===== src/rtl/snn_load_ctrl_if.sv =====
`default_nettype none
// ============================================================================
// Module   : snn_load_ctrl_if
// Function : Bundle of the loader's rx, input-RAM, snn_core and result signals.
// Revision : 1.0
// ============================================================================
interface snn_load_ctrl_if #(
  parameter int ADDR_W = 10,
  parameter int BYTE_W = 8
);
  logic              rx_rdy;
  logic [BYTE_W-1:0] rx_data;
  logic [ADDR_W-1:0] core_addr;
  logic [ADDR_W-1:0] ram_addr;
  logic              ram_data;
  logic              ram_we;
  logic              snn_start;
  logic              snn_done;
  logic [3:0]        snn_digit;
  logic              busy;
  logic              result_vld;
  logic [3:0]        result_digit;
  logic              result_ack;
  logic              overrun;
  logic              timeout_err;

  // The loader itself sits on the slave side.
  modport slave (
    input  rx_rdy, rx_data, core_addr, snn_done, snn_digit, result_ack,
    output ram_addr, ram_data, ram_we, snn_start, busy, result_vld,
           result_digit, overrun, timeout_err
  );

  modport master (
    output rx_rdy, rx_data, core_addr, snn_done, snn_digit, result_ack,
    input  ram_addr, ram_data, ram_we, snn_start, busy, result_vld,
           result_digit, overrun, timeout_err
  );
endinterface
`default_nettype wire


===== src/rtl/snn_load_ctrl.sv =====
`default_nettype none
// ============================================================================
// Module   : snn_load_ctrl
// Function : Unpacks received pixel bytes into the input RAM, starts snn_core,
//            latches its digit. Optional watchdog enabled by SNN_TIMEOUT_EN.
// Revision : 1.0
// ============================================================================
module snn_load_ctrl #(
  parameter int NUM_PIXELS  = 784,
  parameter int ADDR_W      = 10,
  parameter int BYTE_W      = 8,
  parameter int TIMEOUT_CYC = 1048576
) (
  input wire             clk,
  input wire             rst_n,
  snn_load_ctrl_if.slave bus
);

  localparam int                  c_CNT_W    = $clog2(BYTE_W) + 1;
  localparam logic [c_CNT_W-1:0]  c_LAST_BIT = c_CNT_W'(BYTE_W - 1);
  localparam logic [ADDR_W-1:0]   c_LAST_PIX = ADDR_W'(NUM_PIXELS - 1);

  if ((NUM_PIXELS % BYTE_W) != 0 || NUM_PIXELS > (1 << ADDR_W) || TIMEOUT_CYC < 2)
  begin : g_param_check
    $error("snn_load_ctrl: illegal parameter combination");
  end

  typedef enum logic [2:0] {
    S_IDLE      = 3'd0,
    S_UNPACK    = 3'd1,
    S_WAIT_BYTE = 3'd2,
    S_START     = 3'd3,
    S_COMPUTE   = 3'd4,
    S_RESULT    = 3'd5
  } state_t;

  state_t              r_state;
  logic [ADDR_W-1:0]   r_pix_cnt;
  logic [c_CNT_W-1:0]  r_bit_cnt;
  logic [BYTE_W-1:0]   r_shreg;
  logic                r_done_q;
  logic                r_ram_we;
  logic                r_snn_start;
  logic                r_busy;
  logic                r_result_vld;
  logic [3:0]          r_result_digit;
  logic                r_overrun;
  logic                w_done_rise;
  logic                w_wd_hit;

  assign w_done_rise = bus.snn_done & ~r_done_q;

  // r_ram_we is high exactly while unpacking, so it also selects the address owner.
  assign bus.ram_addr     = r_ram_we ? r_pix_cnt : bus.core_addr;
  assign bus.ram_data     = r_ram_we & r_shreg[0];
  assign bus.ram_we       = r_ram_we;
  assign bus.snn_start    = r_snn_start;
  assign bus.busy         = r_busy;
  assign bus.result_vld   = r_result_vld;
  assign bus.result_digit = r_result_digit;
  assign bus.overrun      = r_overrun;

  always_ff @(posedge clk or negedge rst_n) begin
    if (!rst_n) begin
      r_state        <= S_IDLE;
      r_pix_cnt      <= '0;
      r_bit_cnt      <= '0;
      r_shreg        <= '0;
      r_done_q       <= 1'b0;
      r_ram_we       <= 1'b0;
      r_snn_start    <= 1'b0;
      r_busy         <= 1'b0;
      r_result_vld   <= 1'b0;
      r_result_digit <= 4'd0;
      r_overrun      <= 1'b0;
    end else begin
      r_done_q    <= bus.snn_done;
      r_snn_start <= 1'b0;
      case (r_state)
        S_IDLE, S_WAIT_BYTE: begin
          if (bus.rx_rdy) begin
            r_shreg   <= bus.rx_data;
            r_bit_cnt <= '0;
            r_ram_we  <= 1'b1;
            r_busy    <= 1'b1;
            r_state   <= S_UNPACK;
          end else if (w_wd_hit) begin
            r_pix_cnt <= '0;
            r_busy    <= 1'b0;
            r_state   <= S_IDLE;
          end
        end
        S_UNPACK: begin
          r_shreg   <= r_shreg >> 1;
          r_pix_cnt <= r_pix_cnt + 1'b1;
          r_bit_cnt <= r_bit_cnt + 1'b1;
          if (bus.rx_rdy) r_overrun <= 1'b1;
          if (r_bit_cnt == c_LAST_BIT) begin
            r_ram_we <= 1'b0;
            if (r_pix_cnt == c_LAST_PIX) begin
              r_snn_start <= 1'b1;
              r_state     <= S_START;
            end else begin
              r_state <= S_WAIT_BYTE;
            end
          end
        end
        S_START: begin
          r_pix_cnt <= '0;
          if (bus.rx_rdy) r_overrun <= 1'b1;
          r_state <= S_COMPUTE;
        end
        S_COMPUTE: begin
          if (bus.rx_rdy) r_overrun <= 1'b1;
          if (w_done_rise) begin
            r_result_digit <= bus.snn_digit;
            r_result_vld   <= 1'b1;
            r_busy         <= 1'b0;
            r_state        <= S_RESULT;
          end else if (w_wd_hit) begin
            r_pix_cnt <= '0;
            r_busy    <= 1'b0;
            r_state   <= S_IDLE;
          end
        end
        S_RESULT: begin
          // Acknowledge wins over a coincident byte: it is dropped without flagging overrun.
          if (bus.result_ack) begin
            r_result_vld <= 1'b0;
            r_overrun    <= 1'b0;
            r_state      <= S_IDLE;
          end else if (bus.rx_rdy) begin
            r_overrun <= 1'b1;
          end
        end
        default: r_state <= S_IDLE;
      endcase
    end
  end

`ifdef SNN_TIMEOUT_EN
  localparam int                c_WD_W    = $clog2(TIMEOUT_CYC);
  localparam logic [c_WD_W-1:0] c_WD_LAST = c_WD_W'(TIMEOUT_CYC - 1);

  logic [c_WD_W-1:0] r_wd_cnt;
  logic              r_timeout_err;
  logic              w_wd_run;

  // Leaving the watched states clears the count, so every entry starts from zero.
  assign w_wd_run = (r_state == S_WAIT_BYTE) || (r_state == S_COMPUTE);
  assign w_wd_hit = w_wd_run && !bus.rx_rdy && (r_wd_cnt == c_WD_LAST) &&
                    !((r_state == S_COMPUTE) && w_done_rise);
  assign bus.timeout_err = r_timeout_err;

  always_ff @(posedge clk or negedge rst_n) begin
    if (!rst_n) begin
      r_wd_cnt      <= '0;
      r_timeout_err <= 1'b0;
    end else begin
      if (!w_wd_run || bus.rx_rdy) r_wd_cnt <= '0;
      else                         r_wd_cnt <= r_wd_cnt + 1'b1;
      if (w_wd_hit)
        r_timeout_err <= 1'b1;
      else if ((r_state == S_RESULT && bus.result_ack) ||
               (r_state == S_IDLE && bus.rx_rdy))
        r_timeout_err <= 1'b0;
    end
  end
`else
  assign w_wd_hit        = 1'b0;
  assign bus.timeout_err = 1'b0;
`endif

endmodule
`default_nettype wire


===== src/flat_wrapper.sv =====
// flat-port wrapper written by rule: the top's interface ports become plain ports
module snn_load_ctrl_flat 
#(
  parameter int NUM_PIXELS  = 784,
  parameter int ADDR_W      = 10,
  parameter int BYTE_W      = 8,
  parameter int TIMEOUT_CYC = 1048576
)
  (clk, rst_n, bus_rx_rdy, bus_rx_data, bus_core_addr, bus_snn_done, bus_snn_digit, bus_result_ack, bus_ram_addr, bus_ram_data, bus_ram_we, bus_snn_start, bus_busy, bus_result_vld, bus_result_digit, bus_overrun, bus_timeout_err);
  snn_load_ctrl_if #(.ADDR_W(ADDR_W), .BYTE_W(BYTE_W)) bus_i ();
  input wire clk;
  input wire rst_n;
  input wire logic [$bits(bus_i.rx_rdy)-1:0] bus_rx_rdy;
  input wire logic [$bits(bus_i.rx_data)-1:0] bus_rx_data;
  input wire logic [$bits(bus_i.core_addr)-1:0] bus_core_addr;
  input wire logic [$bits(bus_i.snn_done)-1:0] bus_snn_done;
  input wire logic [$bits(bus_i.snn_digit)-1:0] bus_snn_digit;
  input wire logic [$bits(bus_i.result_ack)-1:0] bus_result_ack;
  output wire logic [$bits(bus_i.ram_addr)-1:0] bus_ram_addr;
  output wire logic [$bits(bus_i.ram_data)-1:0] bus_ram_data;
  output wire logic [$bits(bus_i.ram_we)-1:0] bus_ram_we;
  output wire logic [$bits(bus_i.snn_start)-1:0] bus_snn_start;
  output wire logic [$bits(bus_i.busy)-1:0] bus_busy;
  output wire logic [$bits(bus_i.result_vld)-1:0] bus_result_vld;
  output wire logic [$bits(bus_i.result_digit)-1:0] bus_result_digit;
  output wire logic [$bits(bus_i.overrun)-1:0] bus_overrun;
  output wire logic [$bits(bus_i.timeout_err)-1:0] bus_timeout_err;
  assign bus_i.rx_rdy = bus_rx_rdy;
  assign bus_i.rx_data = bus_rx_data;
  assign bus_i.core_addr = bus_core_addr;
  assign bus_i.snn_done = bus_snn_done;
  assign bus_i.snn_digit = bus_snn_digit;
  assign bus_i.result_ack = bus_result_ack;
  assign bus_ram_addr = bus_i.ram_addr;
  assign bus_ram_data = bus_i.ram_data;
  assign bus_ram_we = bus_i.ram_we;
  assign bus_snn_start = bus_i.snn_start;
  assign bus_busy = bus_i.busy;
  assign bus_result_vld = bus_i.result_vld;
  assign bus_result_digit = bus_i.result_digit;
  assign bus_overrun = bus_i.overrun;
  assign bus_timeout_err = bus_i.timeout_err;
  snn_load_ctrl #(.NUM_PIXELS(NUM_PIXELS), .ADDR_W(ADDR_W), .BYTE_W(BYTE_W), .TIMEOUT_CYC(TIMEOUT_CYC)) u_core (.clk(clk), .rst_n(rst_n), .bus(bus_i));
endmodule

===== config.mk =====
export PLATFORM = asap7
export DESIGN_NAME = snn_load_ctrl_flat
export DESIGN_NICKNAME = d
export VERILOG_FILES = /design/src/rtl/snn_load_ctrl_if.sv /design/src/rtl/snn_load_ctrl.sv /design/src/flat_wrapper.sv
export SDC_FILE = /design/constraint.sdc
export NUM_CORES = 1
export LEC_CHECK = 0
export ABC_AREA = 0
export BUFFER_PORTS_ARGS = -buffer_cell BUFx2_ASAP7_75t_R
export CAP_MARGIN = 20
export CORE_AREA = 1.5 1.5 9.3 9.5
export CORNER = TC
export CTS_CLUSTER_SIZE = 8
export DETAILED_ROUTE_END_ITERATION = 8
export DIE_AREA = 0 0 10.8 11
export GPL_TIMING_DRIVEN = 0
export PLACE_DENSITY = 0.79
export SKIP_LAST_GASP = 1
export SYNTH_ARGS = -nofsm -noshare
export SYNTH_HDL_FRONTEND = slang
export SYNTH_SLANG_ARGS = --single-unit

===== constraint.sdc =====
# times in ps, capacitances in fF
create_clock -name clk -period 410 [get_ports clk]
set_input_delay 0 -clock clk [delete_from_list [all_inputs] [get_ports clk]]
set_output_delay 0 -clock clk [all_outputs]
set_load 5 [all_outputs]

==> results.sh, run 1 <==
export IMPL_seq_area_frac_synth_pct=45.1
export IMPL_wl_m2_um=228
export IMPL_grtUsageTotal_pct=6.75
export IMPL_overflow=0
export IMPL_drc=0
export IMPL_numCtsBuffers=5
export IMPL_clock_skew_ps=4.31
export IMPL_netlist_area_um2=29.4
export IMPL_cts_resized=0
export IMPL_cts_tree="done"
export IMPL_antenna_cells=0
export IMPL_status="finished clean"
export IMPL_intPower_mw=0.372
export IMPL_rsz0062_at_grt="false"
export IMPL_dr_wl_m4_um=79
export IMPL_max_clock_freq_mhz=3960
export IMPL_pre_cts_ws_ps=159
export IMPL_die_w_um=10.8
export IMPL_min_path_type="input port to flop"
export IMPL_netlist_instances=211
export IMPL_drt_total_wl_um=653
export IMPL_fin_tns_setup_ps=0
export IMPL_clock_sinks=35
export IMPL_first_iter_violations=106
export IMPL_io_pins=48
export IMPL_wl_per_cell_um=1.65
export IMPL_p_sw_mw=0.285
export IMPL_swShare_pct=43.4
export IMPL_dr_pass1_iters=3
export IMPL_gp_congestion=0.540
export IMPL_die_h_um=11
export IMPL_core_area_um2=60.9
export IMPL_detail_route_antenna_nets=0
export IMPL_cp_required_ps=444
export IMPL_worstPathMaxFanout=9
export IMPL_ys_warn_count=1
export IMPL_vdd_ir_drop_max_mv=3.69
export IMPL_area_growth_pct=34.4
export IMPL_worstSetupPathType="flop to flop"
export IMPL_p_leak_nw=28.5
export IMPL_rows=29
export IMPL_finalSetupViolCount=0
export IMPL_postLayoutCoreUtil_pct=64.9
export IMPL_cts_path_max_buffers=2
export IMPL_tightest_slew_ps=158
export IMPL_synth_distinct_cells=36
export IMPL_p_comb_share_pct=60.4
export IMPL_hpwlAfterDp_um=464
export IMPL_hold_viol=0
export IMPL_pwr_share_seq_pct=30.1
export IMPL_multi_input_area_um2=13.7
export IMPL_grt_max_degree=36
export IMPL_grt_pass1_vias=2308
export IMPL_wl_m3_um=317
export IMPL_clkSlewWorstSetupHoldPaths_ps=32
export IMPL_layout_nets=364
export IMPL_fin_crit_ps=253
export IMPL_num_fill_cells=352
export IMPL_max_slew_margin_pct=50.5
export IMPL_synth_area_per_cell_um2=0.139
export IMPL_setup_slack_ps=157
export IMPL_power_frac_clock_pct=9.6
export IMPL_clock_root_buffer="BUFx2"
export IMPL_p_per_area_mw_per_mm2=16600
export IMPL_initial_core_util_pct=48.3
export IMPL_finalCritPeriodShare_pct=61.6
export IMPL_grt_first_pass_wirelength_um=1040
export IMPL_insertion_delay_ps=52
export IMPL_fp_dieArea_um2=119
export IMPL_io_buffers=46
export IMPL_vias_per_cell=6.24
export IMPL_total_power_mw=0.658
export IMPL_crit_arrival_ps=286
export IMPL_end_kind="flop"
export IMPL_ys_seq_elements=35
export IMPL_cap_violations=0
export IMPL_crit_path_start_kind="flop"
export IMPL_drv_slew=0
export IMPL_via_count=2464
export IMPL_holdWs_ps=2.96
export IMPL_htree_levels=2
export IMPL_ff_latch_area_um2=13.3
export IMPL_drive_gt1_share_pct=43.3
## flip-flops by register name (all words and copies together) (netlist names)
signal                   count
u_core.r_pix_cnt            10
u_core.r_shreg               8
u_core.bus.result_digit      4
u_core.r_bit_cnt             4
u_core.r_state               3
u_core.bus.busy              1
u_core.bus.overrun           1
u_core.bus.ram_we            1
u_core.bus.result_vld        1
u_core.bus.snn_start         1
u_core.r_done_q              1
## layer usage
metal	part of all wire [%]	track usage [%]
M7	0	0
M6	0	0
M5	4.3	2.25
M4	12	2.44
M3	49	13.4
M2	35	14.9
## cell type report
type,count,area share [%]
timing repair buffer,85,15.7
tie,36,3.98
tap,58,4.28
sequential,35,33.6
multi-input combinational,132,34.7
buffer,11,2.36
clock buffer,7,1.88
inverter,31,3.58
## critical path, cell delays in order (launching register included)
cell,delay [ps]
DFFASRHQNx1,59
BUFx3,28
INVx1,28
OR3x1,54
OA211x2,51
AOI21x1,13
## power by group through the flow
stage	clock, mW	combinational [mW]	sequential [mW]
global route	0.0673	0.414	0.201
CTS	0.0633	0.396	0.197
global placement	0	0.378	0.200
detailed placement	0	0.383	0.200
floorplan	0	0.316	0.196
finish	0.0629	0.397	0.198
## repair_timing
action	in CTS	in global routing
setup buffers	0	0
endpoints found under the hold margin	51	4
hold buffers	35	4
## cell usage after synthesis
master | count | area, um2
BUFx6f | 1 | 0.146
TIELOx1 | 1 | 0.0437
OR3x1 | 6 | 0.525
NAND2x1 | 10 | 0.875
AOI21x1 | 5 | 0.583
AO22x1 | 5 | 0.656
OR5x1 | 1 | 0.117
INVx1 | 29 | 1.27
AO32x1 | 7 | 0.816
OA31x2 | 1 | 0.219
OAI21x1 | 5 | 0.583
OA21x2 | 6 | 0.612
BUFx3 | 4 | 0.350
AO221x1 | 1 | 0.146
AND2x2 | 15 | 1.31
BUFx2 | 6 | 0.437
NOR2x1 | 11 | 0.962
AND4x1 | 2 | 0.204
AND3x1 | 4 | 0.350
TIEHIx1 | 1 | 0.0437
AND3x2 | 1 | 0.102
OR4x1 | 4 | 0.408
AND5x1 | 3 | 0.350
AND5x2 | 1 | 0.292
OR4x2 | 2 | 0.233
AO21x1 | 24 | 2.10
AO221x2 | 2 | 0.321
INVx4 | 1 | 0.0875
INVx2 | 1 | 0.0583
NAND3x1 | 1 | 0.160
OA211x2 | 9 | 1.05
OR2x2 | 3 | 0.262
XNOR2x2 | 1 | 0.160
AOI211x1 | 1 | 0.175
DFFASRHQNx1 | 35 | 13.3
AOI22x1 | 1 | 0.146
## metrics by stage
stage / instance area [um2] / std cells
2_1_floorplan: 30.9 / 245
3_3_place_gp: 36.0 / 349
5_1_grt: 39.5 / 395
3_5_place_dp: 36.0 / 349
4_1_cts: 39.2 / 391
6_report: 39.5 / 395
## final timing paths
kind	slack (ps)	cells after the start	from	endpoint
max	157	5	u_core.r_state[1]	u_core.r_shreg[1]
min	3	5	bus_rx_data[0]	u_core.r_shreg[0]
max reg2reg	157	5	u_core.r_state[1]	u_core.r_shreg[1]
min reg2reg	53	1	u_core.r_shreg[3]	u_core.r_shreg[2]
min in group asynchronous	5	3	rst_n	u_core.r_state[0]
max in group asynchronous	368	3	rst_n	u_core.r_shreg[5]
## kinds of logic after synthesis
logic type,Yosys count,synth area share (%)
AOI/OAI and AO/OA,67,25.2
xor gates and xnor gates,1,0.545
buffers and inverters,42,7.98
DFF,35,45.1
other,2,0.297
and+or+nand+nor,64,20.9
## cell usage in the layout, fill, tap and decap left out, types with 2 or more instances in the layout
master       Yosys  routed
BUFx2            6      96
NAND2x1         10      10
AO21x1          24      24
AND3x1           4       4
TIEHIx1          1      35
OA21x2           6       6
INVx1           29      29
AND4x1           2       2
OR4x2            2       2
DFFASRHQNx1     35      35
BUFx3            4       4
AND2x2          15      15
AO32x1           7       7
AOI21x1          5       5
AO22x1           5       5
OR3x1            6       6
OAI21x1          5       5
AND5x1           3       3
OR4x1            4       4
AO221x2          2       2
OR2x2            3       3
NOR2x1          11      11
OA211x2          9       9
Power figures use the tool's default switching activity.
==> inputs of run 2 (changes only) <==
Clock period 410 ps to 234 ps, I/O delays scaled along.
==> run 2 against run 1 <==
  * The flow now finishes with violations (setup timing)
  * First-iteration DRC count fell by 47%
  * Largest cell class unchanged
  * Routed wire length rose by 0.61%
  * Register-to-register slack got worse by 170 ps
  * Clock skew rose by 2.5 ps
  * Clock-buffer cell count fell by 2
  * Via count rose by 1.8%
  * Sequential power rose by 73%
  * Final cell count rose by 3.5%
  * Combinational power rose by 91%
  * Worst setup slack got worse by 170 ps
  * Clock power rose by 56%
  * Highest routed layer unchanged
  * Critical endpoint is now u_core.r_pix_cnt[7]
  * Non-clock buffer count rose by 13
==> results.sh, run 2 (synthesized netlist as in run 1, its figures left out) <==
export IMPL_status="finished, violations left"
export IMPL_violations="setup timing"
export IMPL_wl_m2_um=229
export IMPL_cp_required_ps=283
export IMPL_final_area_um2=41.3
export IMPL_drt_total_wl_um=657
export IMPL_grtUsageTotal_pct=6.72
export IMPL_wl_m3_um=334
export IMPL_antenna_cells=0
export IMPL_finalCritPeriodShare_pct=104
export IMPL_max_slew_margin_pct=53.3
export IMPL_cts_path_max_buffers=2
export IMPL_htree_levels=2
export IMPL_regMostFlops="u_core.r_pix_cnt"
export IMPL_insertion_delay_ps=55
export IMPL_placed_cell_area_um2=36.0
export IMPL_gp_congestion=0.568
export IMPL_setup_slack_ps=-10.5
export IMPL_final_common_cell="BUFx2"
export IMPL_drc=0
export IMPL_crit_arrival_ps=294
export IMPL_hold_viol=0
export IMPL_holdWs_ps=6.53
export IMPL_first_iter_violations=56
export IMPL_vias_per_cell=6.13
export IMPL_clkSlewWorstSetupHoldPaths_ps=40
export IMPL_grt_max_degree=36
export IMPL_clock_sinks=35
export IMPL_drive_gt1_share_pct=46.7
export IMPL_layout_nets=377
export IMPL_grt_first_pass_wirelength_um=1040
export IMPL_max_clock_freq_mhz=4090
export IMPL_finalSetupViolCount=3
export IMPL_overflow=0
export IMPL_fp_dieArea_um2=119
export IMPL_vdd_ir_drop_max_mv=6.31
export IMPL_worstPathMaxFanout=4
export IMPL_clock_root_buffer="BUFx2"
export IMPL_postLayoutCoreUtil_pct=67.8
export IMPL_hpwlAfterDp_um=454
export IMPL_via_count=2509
export IMPL_cap_violations=0
export IMPL_io_buffers=46
export IMPL_core_area_um2=60.9
export IMPL_area_growth_pct=40.3
export IMPL_pre_cts_ws_ps=-14.3
export IMPL_fin_crit_ps=244
export IMPL_io_pins=48
export IMPL_numCtsBuffers=5
export IMPL_detail_route_antenna_nets=0
export IMPL_crit_path_start_kind="flop"
export IMPL_tightest_slew_ps=150
export IMPL_reg_top3="u_core.r_pix_cnt (10), u_core.r_shreg (8)"
export IMPL_die_w_um=10.8
export IMPL_ff_latch_area_um2=13.3
export IMPL_initial_core_util_pct=48.3
export IMPL_p_leak_nw=31.1
export IMPL_largest_reg_flops=10
export IMPL_dr_pass1_iters=4
export IMPL_die_h_um=11
export IMPL_grt_pass1_vias=2383
export IMPL_dr_wl_m4_um=65
export IMPL_rows=29
export IMPL_rsz0062_at_grt="true"
export IMPL_clock_skew_ps=6.84
export IMPL_drv_slew=0
export IMPL_p_per_area_mw_per_mm2=29000
export IMPL_num_fill_cells=341
export IMPL_wl_per_cell_um=1.61
export IMPL_final_cell_mix="93 x BUFx2, 35 x DFFASRHQNx1, 35 x TIEHIx1, 26 x INVx1, 24 x AO21x1"
export IMPL_worstSetupPathType="flop to flop"
export IMPL_multi_input_area_um2=13.8
export IMPL_min_path_type="input port to flop"
export IMPL_end_kind="flop"
export IMPL_cts_tree="done"
==> run 2: changes by cell type in the layout (fill, tap and decap cells not counted), moves of 2 or more <==
cell	previous run	this run
BUFx3	4	15
BUFx6f	1	6
BUFx2	96	93
INVx3	0	2
INVx2	1	3
INVx1	29	26
==> run 2: layout make-up <==
type | count | area share (%)
Clock buffer | 5 | 0.883
Inverter | 31 | 3.57
Sequential cell | 35 | 32.1
Clock inverter | 3 | 1.17
Tie cell | 36 | 3.81
Timing Repair Buffer | 99 | 17.9
Buffer | 10 | 2.90
Multi-Input combinational cell | 132 | 33.5
Tap cell | 58 | 4.10
==> run 2: through the flow <==
stage	setup TNS (ps)	power [mW]	cells
4_1_cts	-13.3	1.16	405
6_report	-18.5	1.20	409
5_1_grt	-56.9	1.24	409
3_5_place_dp	-97.5	1.02	349
2_1_floorplan	0	0.897	245
3_3_place_gp	-90.0	1.01	349
==> run 2: repair_timing <==
action,in CTS,in global routing
gates resized for setup,10,6
hold buffers,41,0
setup endpoints to repair,24,23
hold endpoints to repair,52,0
setup buffers,7,5
pin swaps,6,4
==> run 2: path summary, 6_finish.rpt <==
path                                       endpoint  slack (ps)                start  cells past startpoint
worst max-delay path            u_core.r_pix_cnt[7]         -10  u_core.r_pix_cnt[0]                      4
worst min-delay path              u_core.bus.ram_we           7           bus_rx_rdy                      5
worst max register to register  u_core.r_pix_cnt[7]         -10  u_core.r_pix_cnt[0]                      4
worst min register to register    u_core.r_shreg[0]          50    u_core.r_shreg[1]                      1
max in group asynchronous         u_core.r_shreg[3]         187                rst_n                      4
min in group asynchronous       u_core.r_pix_cnt[0]          15                rst_n                      4
==> run 2: power breakdown <==
part / total (mW) / internal, mW / leakage (nW) / switching [mW]
logic: 0.759 / 0.362 / 24.2 / 0.397
clock network: 0.0981 / 0.0289 / 0.662 / 0.0691
registers: 0.342 / 0.281 / 6.24 / 0.0609
total: 1.20 / 0.672 / 31.1 / 0.527
==> run 2: layer usage <==
| layer | part of all wire (%) | global-route usage [%] |
|---|---|---|
| M2 | 35 | 14.0 |
| M3 | 51 | 13.8 |
| M4 | 9.9 | 2.61 |
| M5 | 4.1 | 2.25 |
| M6 | 0 | 0 |
| M7 | 0 | 0 |
==> run 2: worst max-delay path, stage by stage, from the launching register on <==
cell and delay, ps:
DFFASRHQNx1 78, OR5x1 60, OR2x2 32, OA211x2 32, AO221x2 36
==> inputs of run 3 (changes only) <==
==> constraint.sdc (replaced) <==
# times in ps, capacitances in fF
create_clock -name clk -period 234 [get_ports clk]
set_input_delay 0 -clock clk [delete_from_list [all_inputs] [get_ports clk]]
set_output_delay 0 -clock clk [all_outputs]
set_load 2 [all_outputs]
==> run 3 against run 2 <==
  * The run still ends with setup timing unresolved
  * Final area up 0.78%
  * Worst setup slack worse by 0.98 ps
  * Utilization up 0.53 points
==> results.sh, run 3 (synthesized netlist as in run 1, its figures left out) <==
export IMPL_fp_dieArea_um2=119
export IMPL_core_area_um2=60.9
export IMPL_grt_pass1_vias=2379
export IMPL_worstSetupPathType="flop to flop"
export IMPL_overflow=0
export IMPL_wl_per_cell_um=1.63
export IMPL_tightest_slew_ps=150
export IMPL_clock_root_buffer="BUFx2"
export IMPL_fin_tns_setup_ps=-21.7
export IMPL_worstPathCellList="OR5x1 > OR2x2 > OA211x2 > AO221x2"
export IMPL_rows=29
export IMPL_crit_arrival_ps=295
export IMPL_wl_m2_um=232
export IMPL_dr_wl_m4_um=65
export IMPL_max_slew_margin_pct=53.2
export IMPL_cts_path_max_buffers=2
export IMPL_reg_top3="u_core.r_pix_cnt (10), u_core.r_shreg (8)"
export IMPL_crit_path_start_kind="flop"
export IMPL_grt_max_degree=36
export IMPL_cp_required_ps=283
export IMPL_clkSlewWorstSetupHoldPaths_ps=41
export IMPL_gp_congestion=0.568
export IMPL_clock_skew_ps=7.34
export IMPL_finalSetupViolCount=3
export IMPL_dr_pass1_iters=4
export IMPL_regMostFlops="u_core.r_pix_cnt"
export IMPL_final_common_cell="BUFx2"
export IMPL_status="finished, violations left"
export IMPL_vias_per_cell=6.20
export IMPL_antenna_cells=0
export IMPL_end_kind="flop"
export IMPL_grt_first_pass_wirelength_um=1040
export IMPL_hpwlAfterDp_um=454
export IMPL_cp_slowest_cell="DFFASRHQNx1"
export IMPL_grtUsageTotal_pct=6.71
export IMPL_io_pins=48
export IMPL_wl_m3_um=341
export IMPL_holdWs_ps=6.14
export IMPL_num_fill_cells=342
export IMPL_vdd_ir_drop_max_mv=6.09
export IMPL_worst_path_largest_cell_delay_ps=78
export IMPL_final_cell_mix="86 x BUFx2, 35 x DFFASRHQNx1, 35 x TIEHIx1, 27 x INVx1, 24 x AO21x1"
export IMPL_p_per_area_mw_per_mm2=27700
export IMPL_htree_levels=2
export IMPL_io_buffers=46
export IMPL_drv_slew=0
export IMPL_numCtsBuffers=5
export IMPL_layout_nets=377
export IMPL_worstPathMaxFanout=4
export IMPL_fin_crit_ps=245
export IMPL_min_path_type="input port to flop"
export IMPL_top_layer="M5"
export IMPL_clock_sinks=35
export IMPL_max_clock_freq_mhz=4070
export IMPL_initial_core_util_pct=48.3
export IMPL_via_count=2535
export IMPL_p_leak_nw=31.9
export IMPL_drt_total_wl_um=666
export IMPL_largest_reg_flops=10
export IMPL_hold_viol=0
export IMPL_detail_route_antenna_nets=0
export IMPL_rsz0062_at_grt="true"
export IMPL_first_iter_violations=45
export IMPL_die_h_um=11
export IMPL_finalCritPeriodShare_pct=105
export IMPL_area_growth_pct=41.4
export IMPL_setup_slack_ps=-11.5
export IMPL_drc=0
export IMPL_drive_gt1_share_pct=46.4
export IMPL_die_w_um=10.8
export IMPL_insertion_delay_ps=56
export IMPL_cap_violations=0
export IMPL_cts_tree="done"
export IMPL_violations="setup timing"
==> run 3: changes by cell type in the layout (fill, tap and decap cells not counted) <==
cell / before / now
AND2x2: 15 / 11
AND2x4: 0 / 4
BUFx2: 93 / 86
BUFx3: 15 / 22
INVx1: 26 / 27
INVx2: 3 / 2
==> run 3: what timing repair did <==
item                                   4_1_cts  5_1_grt
hold buffers                                41        0
setup buffers                                6        5
setup endpoints to repair                   16       23
pin swaps                                    6        7
resized for setup                            7       20
gates cloned                                 0        1
endpoints found under the hold margin       52        0
==> run 3: critical path: cells and delay by family, from the launching register on <==
kind	cells	cell delay, ps
AOI/OAI and AO/OA	2	68
and+or+nand+nor	2	92
DFF	1	78
==> run 3: worst paths after layout <==
path / startpoint / to / slack, ps / cells after the start
setup reg to reg: u_core.r_pix_cnt[0] / u_core.r_pix_cnt[7] / -11 / 4
hold reg to reg: u_core.r_shreg[1] / u_core.r_shreg[0] / 50 / 1
hold / removal: bus_rx_rdy / u_core.bus.ram_we / 6 / 5
max in group asynchronous: rst_n / u_core.r_shreg[2] / 186 / 4
min in group asynchronous: rst_n / u_core.r_pix_cnt[0] / 14 / 4
setup / recovery: u_core.r_pix_cnt[0] / u_core.r_pix_cnt[7] / -11 / 4
==> run 3: area by class of cell <==
class	instances	area [um2]	share of cell area, %
Sequential cell	35	13.3	31.9
Buffer	10	1.20	2.87
Clock buffer	5	0.365	0.876
Clock inverter	3	0.481	1.16
Tap cell	58	1.69	4.06
Multi-Input combinational cell	132	14.1	33.8
Inverter	31	1.46	3.50
Timing Repair Buffer	99	7.51	18.0
Tie cell	36	1.57	3.78
==> run 3: power breakdown <==
group	leakage, nW	internal (mW)	total, mW	switching, mW
clock network	0.662	0.0289	0.0980	0.0691
registers	6.24	0.281	0.343	0.0619
logic	25.0	0.370	0.711	0.341
total	31.9	0.680	1.15	0.472
==> run 3: layer usage <==
metal | vias up | track usage [%]
M1 | 977 | -
M2 | 1367 | 14.0
M3 | 159 | 13.8
M4 | 32 | 2.61
M5 | 0 | 2.25
M6 | 0 | 0
M7 | - | 0
==> run 3: per-stage QoR <==
stage          power [mW]  std cells  utilization [%]  area (um2)  setup slack (ps)
2_1_floorplan       0.837        245                -        30.9             0.268
3_3_place_gp        0.954        349             59.1        36.0             -13.5
3_5_place_dp        0.962        349             59.1        36.0             -14.3
4_1_cts              1.10        404             66.6        40.5             -7.61
5_1_grt              1.19        409             68.3        41.6             -12.7
6_report             1.15        409             68.3        41.6             -11.5
